## src/rtl/switch_merger.sv

```systemverilog
// Two-input merger: per-input FIFOs, round-robin arbiter, registered output.
// Define SWITCH_MERGER_DROP_CNT_EN to add saturating per-side drop counters.
module switch_merger #(
  parameter int ADDR_WIDTH = 8,
  parameter int DATA_WIDTH = 16,
  parameter int FIFO_DEPTH = 4
) (
  input  logic                  clk,
  input  logic                  rst,
  input  logic                  vld_a,
  input  logic [ADDR_WIDTH-1:0] addr_a,
  input  logic [DATA_WIDTH-1:0] data_a,
  input  logic                  vld_b,
  input  logic [ADDR_WIDTH-1:0] addr_b,
  input  logic [DATA_WIDTH-1:0] data_b,
  output logic                  out_vld,
  output logic [ADDR_WIDTH-1:0] out_addr,
  output logic [DATA_WIDTH-1:0] out_data,
  output logic                  out_src,
  input  logic                  out_rdy,
  output logic                  drop_a,
  output logic                  drop_b
`ifdef SWITCH_MERGER_DROP_CNT_EN
  ,
  output logic [7:0]            drop_cnt_a,
  output logic [7:0]            drop_cnt_b
`endif
);

  localparam int PW = $clog2(FIFO_DEPTH);
  localparam int WW = ADDR_WIDTH + DATA_WIDTH;
  localparam logic [PW:0] ONE = 1;

  logic [WW-1:0] mem_a [FIFO_DEPTH];
  logic [WW-1:0] mem_b [FIFO_DEPTH];
  logic [PW:0]   wp_a, rp_a, wp_b, rp_b;
  logic          full_a, full_b, empty_a, empty_b;
  logic          wr_a, wr_b, pop_a, pop_b;
  logic          load, last_grant;

  // extra wrap bit distinguishes full from empty
  assign full_a  = (wp_a[PW] != rp_a[PW]) &&
                   (wp_a[PW-1:0] == rp_a[PW-1:0]);
  assign full_b  = (wp_b[PW] != rp_b[PW]) &&
                   (wp_b[PW-1:0] == rp_b[PW-1:0]);
  assign empty_a = (wp_a == rp_a);
  assign empty_b = (wp_b == rp_b);
  assign wr_a    = vld_a && !full_a;
  assign wr_b    = vld_b && !full_b;
  assign load    = !out_vld || out_rdy;

  always_comb begin
    pop_a = 1'b0;
    pop_b = 1'b0;
    if (load) begin
      unique case (1'b1)
        (!empty_a && !empty_b): begin
          pop_a = last_grant;
          pop_b = !last_grant;
        end
        (!empty_a && empty_b): pop_a = 1'b1;
        (empty_a && !empty_b): pop_b = 1'b1;
        default: ;
      endcase
    end
  end

  always_ff @(posedge clk) begin
    if (wr_a) mem_a[wp_a[PW-1:0]] <= {addr_a, data_a};
    if (wr_b) mem_b[wp_b[PW-1:0]] <= {addr_b, data_b};
  end

  always_ff @(posedge clk) begin
    if (rst) begin
      wp_a <= '0;
      rp_a <= '0;
      wp_b <= '0;
      rp_b <= '0;
    end else begin
      if (wr_a)  wp_a <= wp_a + ONE;
      if (pop_a) rp_a <= rp_a + ONE;
      if (wr_b)  wp_b <= wp_b + ONE;
      if (pop_b) rp_b <= rp_b + ONE;
    end
  end

  always_ff @(posedge clk) begin
    if (rst) begin
      out_vld    <= 1'b0;
      out_addr   <= '0;
      out_data   <= '0;
      out_src    <= 1'b0;
      last_grant <= 1'b1;
    end else if (load) begin
      out_vld <= pop_a || pop_b;
      if (pop_a) begin
        {out_addr, out_data} <= mem_a[rp_a[PW-1:0]];
        out_src    <= 1'b0;
        last_grant <= 1'b0;
      end else if (pop_b) begin
        {out_addr, out_data} <= mem_b[rp_b[PW-1:0]];
        out_src    <= 1'b1;
        last_grant <= 1'b1;
      end
    end
  end

  always_ff @(posedge clk) begin
    if (rst) begin
      drop_a <= 1'b0;
      drop_b <= 1'b0;
    end else begin
      drop_a <= vld_a && full_a;
      drop_b <= vld_b && full_b;
    end
  end

`ifdef SWITCH_MERGER_DROP_CNT_EN
  always_ff @(posedge clk) begin
    if (rst) begin
      drop_cnt_a <= '0;
      drop_cnt_b <= '0;
    end else begin
      if (vld_a && full_a && drop_cnt_a != 8'hFF)
        drop_cnt_a <= drop_cnt_a + 8'd1;
      if (vld_b && full_b && drop_cnt_b != 8'hFF)
        drop_cnt_b <= drop_cnt_b + 8'd1;
    end
  end
`endif

endmodule

```

## config.mk

```make
export PLATFORM = asap7
export DESIGN_NAME = switch_merger
export DESIGN_NICKNAME = d
export VERILOG_FILES = /design/src/rtl/switch_merger.sv
export SDC_FILE = /design/constraint.sdc
export NUM_CORES = 1
export LEC_CHECK = 0
export BUFFER_PORTS_ARGS = -buffer_cell BUFx2_ASAP7_75t_R
export CAP_MARGIN = 20
export CORE_ASPECT_RATIO = 0.9
export CORE_UTILIZATION = 35
export CORNER = TC
export CTS_CLUSTER_SIZE = 12
export DETAILED_ROUTE_END_ITERATION = 12
export PLACE_DENSITY = 0.62
export SLEW_MARGIN = 25
export SYNTH_ARGS = -nofsm -noshare
export SYNTH_HDL_FRONTEND = slang
export SYNTH_SLANG_ARGS = --single-unit
```

## constraint.sdc

```tcl
# times in ps, capacitances in fF
create_clock -name clk -period 690 [get_ports clk]
set_input_delay 103.5 -clock clk [delete_from_list [all_inputs] [get_ports clk]]
set_output_delay 103.5 -clock clk [all_outputs]
set_load 2 [all_outputs]
```

## asap7_excerpts/config.mk

```make
# Excerpt of asap7/config.mk
# The design's config.mk overrides what is set with ?=.
export DONT_USE_CELLS          = *x1p*_ASAP7* *xp*_ASAP7*
export DONT_USE_CELLS          += SDF* ICG*
export IO_PLACER_H             ?= M4
export IO_PLACER_V             ?= M5
export MIN_ROUTING_LAYER       ?= M2
export MIN_CLK_ROUTING_LAYER   ?= M4
export MAX_ROUTING_LAYER       ?= M7
```

## asap7_excerpts/tech.lef

```lef
# Excerpt of asap7/lef/asap7_tech_1x_201209.lef
LAYER M2
  TYPE ROUTING ;
  DIRECTION HORIZONTAL ;
  WIDTH 0.018 ;
  PITCH 0.045 0.036 ;
END M2
LAYER M3
  TYPE ROUTING ;
  DIRECTION VERTICAL ;
  PITCH 0.036 ;
  WIDTH 0.018 ;
END M3
LAYER M4
  TYPE ROUTING ;
  DIRECTION HORIZONTAL ;
  PITCH 0.048 ;
  WIDTH 0.024 ;
END M4
LAYER M5
  TYPE ROUTING ;
  DIRECTION VERTICAL ;
  PITCH 0.048 ;
  WIDTH 0.024 ;
END M5
LAYER M6
  TYPE ROUTING ;
  DIRECTION HORIZONTAL ;
  PITCH 0.064 ;
  WIDTH 0.032 ;
END M6
LAYER M7
  TYPE ROUTING ;
  DIRECTION VERTICAL ;
  PITCH 0.064 ;
  WIDTH 0.032 ;
  TYPE ROUTING ;
  DIRECTION VERTICAL ;
END M7
# Excerpt of asap7/lef/asap7sc7p5t_28_R_1x_220121a.lef
SITE asap7sc7p5t
  CLASS CORE ;
  SIZE 0.054 BY 0.270 ;
END asap7sc7p5t
```

## asap7_excerpts/setRC.tcl

```tcl
# Excerpt of asap7/setRC.tcl
# kohm/um and fF/um, for estimates until the routed wires are extracted.
set_layer_rc -layer M2 -resistance 4.62311E-02 -capacitance 1.84542E-01
set_layer_rc -layer M3 -resistance 3.63251E-02 -capacitance 1.53955E-01
set_layer_rc -layer M4 -resistance 2.03083E-02 -capacitance 1.89434E-01
set_layer_rc -layer M5 -resistance 1.93005E-02 -capacitance 1.71593E-01
set_layer_rc -layer M6 -resistance 1.18619E-02 -capacitance 1.76146E-01
set_layer_rc -layer M7 -resistance 1.25311E-02 -capacitance 1.47030E-01
set_wire_rc -signal -resistance 3.23151E-02 -capacitance 1.73323E-01
set_wire_rc -clock -resistance 5.13971E-02 -capacitance 1.44549E-01
```

## asap7_excerpts/cells.lib

```liberty
/* Parts of the Liberty data used for synthesis and timing (excerpt, values as in the source). It
   holds, for a selection of cell families, the type with the most instances after synthesis (run
   1). It also covers part of the worst setup path after layout (run 1). Delay tables are given for
   some arcs of that path, cut to the rows and columns near its slews and loads. Where several
   tables fit an arc's edges, the slowest sets its delay; tables that set no delay on this path are
   left out. Units and nominal conditions, the same in each file, are given once. Everything else is
   left out. */
/* asap7/lib/NLDM/asap7sc7p5t_INVBUF_RVT_TT_nldm_220122.lib.gz */
library (asap7sc7p5t_INVBUF_RVT_TT_nldm_211120) {
  delay_model : table_lookup;
  capacitive_load_unit (1,ff);
  leakage_power_unit : "1pW";
  time_unit : "1ps";
  voltage_unit : "1V";
  input_threshold_pct_fall : 50;
  input_threshold_pct_rise : 50;
  nom_temperature : 25;
  nom_voltage : 0.7;
  output_threshold_pct_fall : 50;
  output_threshold_pct_rise : 50;
  slew_lower_threshold_pct_fall : 10;
  slew_lower_threshold_pct_rise : 10;
  slew_upper_threshold_pct_fall : 90;
  slew_upper_threshold_pct_rise : 90;
  operating_conditions (PVT_0P7V_25C) {
    process : 1;
    temperature : 25;
    voltage : 0.7;
  }
  lu_table_template (delay_template_7x7_x1) {
    variable_1 : input_net_transition;
    variable_2 : total_output_net_capacitance;
  }
  cell (INVx1_ASAP7_75t_R) {
    area : 0.04374;
    leakage_power () {
      value : 51.1588;
    }
    pin (Y) {
      direction : output;
      function : "!A";
      max_capacitance : 46.08;
      timing () {
        related_pin : "A";
        timing_sense : negative_unate;
        timing_type : combinational;
        cell_fall (delay_template_7x7_x1) {
          index_1 ("160, 320");
          index_2 ("11.52, 23.04, 46.08");
          values ( \
            "92.1292, 134.491, 208.906", \
            "124.678, 182.428, 267.697" \
          );
        }
      }
    }
    pin (A) {
      direction : input;
      capacitance : 0.619928;
    }
  }
}
/* asap7/lib/NLDM/asap7sc7p5t_OA_RVT_TT_nldm_211120.lib.gz */
library (asap7sc7p5t_OA_RVT_TT_nldm_211120) {
  lu_table_template (delay_template_7x7_x1) {
    variable_1 : input_net_transition;
    variable_2 : total_output_net_capacitance;
  }
  cell (OA211x2_ASAP7_75t_R) {
    area : 0.11664;
    pin (Y) {
      direction : output;
      function : "(A1 * B * C) + (A2 * B * C)";
      max_capacitance : 92.16;
      timing () {
        related_pin : "A2";
        timing_sense : positive_unate;
        timing_type : combinational;
        cell_fall (delay_template_7x7_x1) {
          index_1 ("5, 10, 20");
          index_2 ("1.44, 2.88");
          values ( \
            "31.5578, 35.5282", \
            "32.887, 36.8456", \
            "35.7935, 39.7477" \
          );
        }
      }
      timing () {
        related_pin : "C";
        timing_sense : positive_unate;
        timing_type : combinational;
        when : "(A1 * A2 * B)";
        cell_fall (delay_template_7x7_x1) {
          index_1 ("40, 80, 160");
          index_2 ("1.44, 2.88, 5.76");
          values ( \
            "49.774, 53.8421, 60.2916", \
            "64.0913, 68.2256, 74.6866", \
            "86.499, 91.0953, 98.195" \
          );
        }
      }
    }
    pin (A1) {
      direction : input;
      capacitance : 0.488092;
    }
    pin (A2) {
      direction : input;
      capacitance : 0.516908;
    }
    pin (B) {
      direction : input;
      capacitance : 0.393812;
    }
    pin (C) {
      direction : input;
      capacitance : 0.404454;
    }
  }
  cell (OA21x2_ASAP7_75t_R) {
    area : 0.10206;
    leakage_power () {
      value : 177.822;
    }
    pin (Y) {
      direction : output;
      function : "(A1 * B) + (A2 * B)";
      max_capacitance : 92.16;
      timing () {
        related_pin : "B";
        timing_sense : positive_unate;
        timing_type : combinational;
        when : "(A1 * !A2)";
        cell_fall (delay_template_7x7_x1) {
          index_1 ("10, 20");
          index_2 ("1.44, 2.88");
          values ( \
            "18.7101, 21.695", \
            "22.3075, 25.2924" \
          );
        }
      }
    }
    pin (A1) {
      direction : input;
      capacitance : 0.554684;
    }
    pin (A2) {
      direction : input;
      capacitance : 0.584891;
    }
    pin (B) {
      direction : input;
      capacitance : 0.572654;
    }
  }
}
/* asap7/lib/NLDM/asap7sc7p5t_SEQ_RVT_TT_nldm_220123.lib */
library (asap7sc7p5t_SEQ_RVT_TT_nldm_220123) {
  lu_table_template (delay_template_7x7) {
    variable_1 : input_net_transition;
    variable_2 : total_output_net_capacitance;
  }
  cell (DFFHQNx1_ASAP7_75t_R) {
    area : 0.2916;
    leakage_power () {
      value : 229.737;
    }
    pin (QN) {
      direction : output;
      function : "IQN";
      max_capacitance : 46.08;
      timing () {
        related_pin : "CLK";
        timing_sense : non_unate;
        timing_type : rising_edge;
        cell_rise (delay_template_7x7) {
          index_1 ("10, 20, 40");
          index_2 ("5.76, 11.52, 23.04");
          values ( \
            "74.7336, 98.3684, 144.016", \
            "77.9935, 101.628, 147.28", \
            "83.3979, 107.046, 152.682" \
          );
        }
      }
    }
    pin (CLK) {
      direction : input;
      capacitance : 0.474736;
    }
    pin (D) {
      direction : input;
      capacitance : 0.558822;
    }
    ff (IQN,IQNN) {
      clocked_on : "CLK";
      next_state : "!D";
    }
  }
}
/* asap7/lib/NLDM/asap7sc7p5t_SIMPLE_RVT_TT_nldm_211120.lib.gz */
library (asap7sc7p5t_SIMPLE_RVT_TT_nldm_211120) {
  lu_table_template (delay_template_7x7_x1) {
    variable_1 : input_net_transition;
    variable_2 : total_output_net_capacitance;
  }
  cell (NAND2x1_ASAP7_75t_R) {
    area : 0.08748;
    leakage_power () {
      value : 91.2355;
    }
    pin (Y) {
      direction : output;
      function : "(!A) + (!B)";
      max_capacitance : 46.08;
    }
    pin (A) {
      direction : input;
      capacitance : 0.990183;
    }
    pin (B) {
      direction : input;
      capacitance : 0.990331;
    }
  }
  cell (NOR2x1_ASAP7_75t_R) {
    area : 0.08748;
    leakage_power () {
      value : 82.0628;
    }
    pin (Y) {
      direction : output;
      function : "(!A * !B)";
      max_capacitance : 46.08;
    }
    pin (A) {
      direction : input;
      capacitance : 1.00136;
    }
    pin (B) {
      direction : input;
      capacitance : 1.01718;
    }
  }
  cell (OR3x1_ASAP7_75t_R) {
    area : 0.08748;
    pin (Y) {
      direction : output;
      function : "(A) + (B) + (C)";
      max_capacitance : 46.08;
      timing () {
        related_pin : "B";
        timing_sense : positive_unate;
        timing_type : combinational;
        cell_fall (delay_template_7x7_x1) {
          index_1 ("5, 10, 20");
          index_2 ("0.72, 1.44");
          values ( \
            "27.4302, 31.0292", \
            "28.5706, 32.1562", \
            "30.9661, 34.5532" \
          );
        }
      }
    }
    pin (A) {
      direction : input;
      capacitance : 0.591509;
    }
    pin (B) {
      direction : input;
      capacitance : 0.553062;
    }
    pin (C) {
      direction : input;
      capacitance : 0.553348;
    }
  }
}
```

* Use of the excerpt's cells after synthesis (run 1)
** Instances and area
- DFFHQNx1 :: count 237, total area 69.109 um^2
- NAND2x1 :: count 214, total area 18.721 um^2
- INVx1 :: count 136, total area 5.949 um^2
- NOR2x1 :: count 124, total area 10.848 um^2
- OA21x2 :: count 119, total area 12.145 um^2
- OA211x2 :: count 117, total area 13.647 um^2
- OR3x1 :: count 25, total area 2.187 um^2
- types not in the excerpt (22) :: count 255, total area 24.422 um^2
- total :: count 1227, total area 157.027 um^2

* Cell delays on the worst setup path of the routed design (run 1)
With extracted wires. A load is pins plus wire; the timer also models wire resistance, so a delay can differ from the table's value at that load.
** Start of the path
- Path type :: register -> register
- Launch clock arrival :: 90.4 ps
** Arcs
- DFFHQNx1 :: arc CLK->QN, transitions rise->rise, input wire delay 0.0 ps, slew at the input 11.5 ps, fanout 25, output load 19.12 fF, cell delay 124.7 ps, output arrival 215.1 ps
- INVx1 :: arc A->Y, transitions rise->fall, input wire delay 9.4 ps, slew at the input 187.9 ps, fanout 24, output load 17.21 fF, cell delay 118.9 ps, output arrival 343.3 ps
- OA211x2 :: arc C->Y, transitions fall->fall, input wire delay 1.8 ps, slew at the input 158.7 ps, fanout 1, output load 0.69 fF, cell delay 83.7 ps, output arrival 428.9 ps
- OR3x1 :: arc B->Y, transitions fall->fall, input wire delay 0.1 ps, slew at the input 17.6 ps, fanout 1, output load 1.13 fF, cell delay 32.4 ps, output arrival 461.3 ps
- OA21x2 :: arc B->Y, transitions fall->fall, input wire delay 0.2 ps, slew at the input 16.4 ps, fanout 1, output load 0.53 fF, cell delay 19.1 ps, output arrival 480.6 ps
- OA211x2 :: arc A2->Y, transitions fall->fall, input wire delay 0.0 ps, slew at the input 11.1 ps, fanout 1, output load 0.62 fF, cell delay 30.9 ps, output arrival 511.6 ps
** End of the path
- Data arrival time :: 511.6 ps
- Required time :: 767.5 ps
- Path slack :: 255.9 ps

==> results of run 1 <==
[registers in the layout (all words and copies together) (netlist names), named ones only]
register / count
drop_a: 1
drop_b: 1
last_grant: 1
mem_a: 96
mem_b: 96
out_addr: 8
out_data: 16
out_src: 1
out_vld: 1
rp_a: 3
rp_b: 3
wp_a: 3
wp_b: 3
[cells by family (layout without fill, tap and decap cells)]
| kind of cell | Yosys count | in the layout |
|---|---|---|
| compound gates | 352 | 352 |
| flops | 237 | 237 |
| xor+xnor | 17 | 17 |
| buf+inv | 222 | 266 |
| simple gates | 399 | 399 |
[power by group through the flow]
stage / Clock (W) / Combinational [W] / Sequential [W]
after floorplan: 0 / 0.000646 / 0.000789
after global placement: 0 / 0.000674 / 0.000828
after detailed placement: 0 / 0.000677 / 0.000828
after CTS: 0.000391 / 0.000680 / 0.000818
after global routing: 0.000405 / 0.000743 / 0.000809
final: 0.000387 / 0.000703 / 0.000799
[Yosys cell counts, types with 3 or more instances]
master and n:
DFFHQNx1 237, NAND2x1 214, INVx1 136, NOR2x1 124, OA21x2 119, OA211x2 117
AO21x1 105, BUFx2 52, OR3x1 25, BUFx3 24, AND3x1 16, AND2x2 9
XNOR2x2 8, BUFx6f 7, XOR2x2 7, OR4x1 5, OA31x2 3, OR2x2 3
[layer usage]
metal  share of wire (%)  wire, µm  vias up
M3                    45      1330      356
M5                   4.5       133        0
M7                     0         0        -
M6                     0         0        0
M2                    44      1310     5373
M4                   6.6       197       88
M1                     -         -     4067
[metrics by stage]
stage | hold slack [ps] | instances | power [W]
after floorplan | 64.2 | 1227 | 0.00144
after global placement | 65.5 | 1382 | 0.00150
after detailed placement | 65.2 | 1382 | 0.00150
after CTS | 25.2 | 1415 | 0.00189
after global routing | 23.2 | 1419 | 0.00196
final | 28.0 | 1419 | 0.00189
[worst paths after layout]
path / slack, ps / cells past startpoint / from / to
max: 256 / 5 / flip-flop / out_data[12]
min: 28 / 2 / rst / out_vld
max reg2reg: 256 / 5 / flip-flop / out_data[12]
min reg2reg: 66 / 2 / mem_b[2][16] / mem_b[2][16]
[layout make-up]
type	instances	area [µm²]	share of cell area, %
multi-input cells	768	74.6	43.8
inverters	136	5.95	3.50
clock inverters	1	0.146	0.0857
well taps	148	4.32	2.54
flip-flops and latches	237	69.2	40.7
clock buffers	32	7.73	4.54
repair buffers	97	8.25	4.85
==> out/results.ini, run 1 <==
[status]
status=finished, final reports clean

[route]
vias=9884
drcViolationCount=0
wl_per_cell_um=2.09
drtAntennaViolNets=0
drt_iter0_markers=246
dr.pass1.iters=4
wl_mm=2.97
vias_per_cell=6.97

[timing]
worst_clock_skew_ps=10.0
layout_min_cycle_time_ps=434
tns_ps=0
finalHoldViolations=0
slew_headroom_pct=28.5
layout_setup_ws_ps=256
grt_setup_unrepaired=no
tightest_slew_ps=229
maxSlewViolCount=0
max_freq_mhz=2300
fin_crit_sh_pct=62.9
setup_viol=0

[synthesis]
synth-xor-area-share_pct=1.75
synthAdderAreaFrac_pct=0
syn_inst=1227
syn-cell-area_um2=157
synth_top_area_share_pct=44.0
synth_area_leader_cell=DFFHQNx1
ys_top_cells_by_area=DFFHQNx1 (44%), NAND2x1 (12%), OA211x2 (8.7%), OA21x2 (7.7%), NOR2x1 (6.9%)
ys_types=29
synth-warning-count=1
synthArstFlopShare_pct=0
synth_flop_cell=DFFHQNx1
ys_seq_area_share_pct=44.0
synth-compound-area-share_pct=23.4
synth_comb_area_leader=compound AO/OA/AOI/OAI gates
synthesis.nets=1280
synth-simple-area-share_pct=22.3
syn_area_per_cell_um2=0.128
synth_seq_cells=237

[clocking]
clk_pin_slew_ps=12
root_buffer=BUFx8
postCtsSetupBuffers=0
cts_sinks=237
cts_made_buffers=23
clk_latency_ps=92
htree_levels=1
cts_resized=0
clock_path_buffers=3
cts_tree=built
cts_hold_repair.buffers=0

[job]
cap_violations=0

[power_and_ir_drop]
p_per_area_mw_per_mm2=11100
switchingPower_w=0.000587
cellLeakagePower_nw=141
ir_worst_vdd_mv=2.91
p_int_w=0.00130
comb_power_share_pct=37.2
p_seq_share_pct=42.3
clkPwrFrac_pct=20.5
swShare_pct=31.1

[hold_path]
hp-class=primary input to flip-flop

[finish]
syn_to_final_growth_pct=8.34
nFillCells=2113
layout_common_cells=DFFHQNx1 (235), NAND2x1 (214), INVx1 (136)
finish.utilization_pct=38.3
postLayoutCellArea_um2=170
drive_above_1_share_pct=31.5
nNetsFinal=1316
final_common_cell=DFFHQNx1
n_antenna_cell=0

[global_route]
grt_pass1_vias=8928
top_usage_layer=M2
grt_pass1_wl_mm=4.61
overflow=0
grtUsagem2_pct=16.3
m4_usage_pct=1.76
grt_use_m3_pct=12.5
grt.total_usage_pct=6.66
grt_max_degree=78

[placement]
place_congestion=0.536
io_buffer_count=80
hpwl_mm=1.91
placed_area_um2=161
post-place-ws_ps=271

[worst_setup_path]
critical_path_class=flip-flop to flip-flop
end_kind=flip-flop
slowest_stage=DFFHQNx1
path_common_cell=OA211x2
cp_max_fo=25
cp_cell_sequence=INVx1 > OA211x2 > OR3x1 > OA21x2 > OA211x2
cp_data_required_time_ps=767
cp_top_family=compound AO/OA/AOI/OAI gates
crit_path_start_kind=flip-flop
crit_path_max_incr_delay_ps=125
arrival_ps=512
cp_num_buf_inv=1

[floorplan]
ios=81
start_util_pct=35.3
fp.dieW_um=24.3
coreArea_um2=445
die_h_um=22.1
die-area_um2=537
rows=74

No activity file was read; power rests on OpenSTA's default activity.
==> inputs of run 2 (changes only) <==
--- a/config.mk
+++ b/config.mk
@@ -12,7 +12,7 @@
 export CORNER = TC
 export CTS_CLUSTER_SIZE = 12
 export DETAILED_ROUTE_END_ITERATION = 12
-export PLACE_DENSITY = 0.62
+export PLACE_DENSITY = 0.64
 export SLEW_MARGIN = 25
 export SYNTH_ARGS = -nofsm -noshare
 export SYNTH_HDL_FRONTEND = slang
==> constraint.sdc (replaced) <==
# times in ps, capacitances in fF
create_clock -name clk -period 348 [get_ports clk]
set_input_delay 52.2 -clock clk [delete_from_list [all_inputs] [get_ports clk]]
set_output_delay 52.2 -clock clk [all_outputs]
set_load 2 [all_outputs]
==> out/results.ini, run 2 (synthesized netlist as in run 1, its figures left out) <==
[worst_setup_path]
arrival_ps=390  ; was 512 ps
end_kind=flip-flop  ; unchanged
slowest_stage=DFFHQNx1  ; unchanged
cp_cell_sequence=XNOR2x2 > AND3x1 > OR4x1 > BUFx24 > NAND2x1 > OA21x2  ; was INVx1 > OA211x2 > OR3x1 > OA21x2 > OA211x2
cp_num_buf_inv=1  ; unchanged
crit_path_max_incr_delay_ps=69  ; was 125 ps
cp_max_fo=50  ; was 25
crit_path_start_kind=flip-flop  ; unchanged
cp_top_family=simple AND/OR/NAND/NOR gates  ; was compound AO/OA/AOI/OAI gates
cp_data_required_time_ps=418  ; was 767 ps
critical_path_class=flip-flop to flip-flop  ; unchanged

[timing]
fin_crit_sh_pct=91.9  ; was 62.9%
grt_setup_unrepaired=no  ; unchanged
worst_clock_skew_ps=7.16  ; was 10.0 ps
layout_min_cycle_time_ps=320  ; was 434 ps
setup_viol=0  ; unchanged
finalHoldViolations=0  ; unchanged
slew_headroom_pct=51.8  ; was 28.5%
max_freq_mhz=3130  ; was 2300 MHz
tightest_slew_ps=154  ; was 229 ps
maxSlewViolCount=0  ; unchanged
tns_ps=0  ; unchanged

[clocking]
htree_levels=1  ; unchanged
clk_latency_ps=88  ; was 92 ps
cts_tree=built  ; unchanged
cts_sinks=237  ; unchanged
root_buffer=BUFx8  ; unchanged
cts_resized=0  ; unchanged
clk_pin_slew_ps=12  ; about the same
cts_hold_repair.buffers=54  ; was 0
clock_path_buffers=3  ; unchanged
postCtsSetupBuffers=0  ; unchanged
cts_made_buffers=23  ; unchanged

[placement]
io_buffer_count=80  ; unchanged
placed_area_um2=163  ; was 161 µm²
placedCellCount=1395  ; was 1,382
hpwl_mm=1.92  ; was 1.91 mm
place_congestion=0.525  ; was 0.536

[floorplan]
rows=74  ; unchanged
fp.dieW_um=24.3  ; unchanged
die_h_um=22.1  ; unchanged
coreArea_um2=445  ; unchanged
start_util_pct=35.3  ; unchanged
die-area_um2=537  ; unchanged
ios=81  ; unchanged

[finish]
layout_common_cells=DFFHQNx1 (235), NAND2x1 (214), BUFx2 (141)  ; was DFFHQNx1 (235), NAND2x1 (214), INVx1 (136)
postLayoutCellArea_um2=175  ; was 170 µm²
layoutNonFillerInstCount=1480  ; was 1,419
syn_to_final_growth_pct=11.3  ; was 8.34%
drive_above_1_share_pct=34.7  ; was 31.5%
finish.utilization_pct=39.3  ; was 38.3%
n_antenna_cell=0  ; unchanged
nNetsFinal=1379  ; was 1,316
final_common_cell=DFFHQNx1  ; unchanged

[status]
status=finished, final reports clean  ; unchanged

[hold_path]
hp-class=primary input to flip-flop  ; unchanged

[global_route]
grt_pass1_vias=9160  ; was 8,928
overflow=0  ; unchanged
grt_max_degree=97  ; was 78
grt_pass1_wl_mm=4.54  ; was 4.61 mm
grt.total_usage_pct=6.43  ; was 6.66%

[route]
wl_per_cell_um=1.95  ; was 2.09 µm
drcViolationCount=0  ; unchanged
wl_m3_mm=1.32  ; was 1.33 mm
drt_iter0_markers=196  ; was 246
vias_per_cell=6.78  ; was 6.97
vias=10000  ; was 9,884
wl_m2_mm=1.32  ; was 1.31 mm
drtAntennaViolNets=0  ; unchanged
dr.pass1.iters=3  ; was 4
wl_mm=2.88  ; was 2.97 mm
dr_wl_m4_um=168  ; was 197 µm

[power_and_ir_drop]
cellLeakagePower_nw=145  ; was 141 nW
p_per_area_mw_per_mm2=21300  ; was 11,100 mW/mm²
ir_worst_vdd_mv=4.74  ; was 2.91 mV

[job]
cap_violations=0  ; unchanged

-- run 2: worst register-to-register path, stage by stage (launching register included) --
cell      delay (ps)
DFFHQNx1          69
XNOR2x2           46
AND3x1            23
OR4x1             48
BUFx24            35
NAND2x1           56
OA21x2            25
-- run 2: layout make-up --
type / count / area, µm²
sequential: 237 / 69.2
clock buffer: 31 / 7.65
multi-input combinational: 768 / 74.6
fill: 2155 / 270
timing repair buffer: 160 / 13.1
tap: 148 / 4.32
inverter: 136 / 5.95
-- run 2: through the flow --
| stage | hold WS [ps] | worst slack [ps] | total power (W) |
|---|---|---|---|
| 2_1_floorplan | 46.9 | 58.3 | 0.00285 |
| 3_3_place_gp | 65.4 | 42.5 | 0.00299 |
| 3_5_place_dp | 65.2 | 38.0 | 0.00300 |
| 4_1_cts | 2.94 | 37.9 | 0.00376 |
| 5_1_grt | 3.71 | 22.2 | 0.00387 |
| 6_report | 7.24 | 28.0 | 0.00373 |
-- run 2: path summary, 6_finish.rpt --
kind	startpoint	to	slack [ps]	depth (start not counted)
worst max-delay path	rp_b[1]	mem_b[3][10]	28	6
worst min-delay path	data_a[2]	mem_a[1][2]	7	3
worst max register to register	rp_b[1]	mem_b[3][10]	28	6
worst min register to register	mem_b[3][16]	mem_b[3][16]	66	2
-- run 2: per-layer routing --
layer	GRT usage, %	share of wire [%]	vias to the layer above
M1	-	-	4190
M2	16.3	46	5461
M3	12.2	46	312
M4	1.50	5.8	67
M5	1.36	2.9	0
M6	0	0	0
M7	0	0	-
-- run 2: power breakdown --
| group | total, W | internal, W | switching (W) |
|---|---|---|---|
| clock | 0.000750 | 0.000451 | 0.000298 |
| combinational | 0.00142 | 0.000780 | 0.000639 |
| sequential | 0.00156 | 0.00135 | 0.000210 |
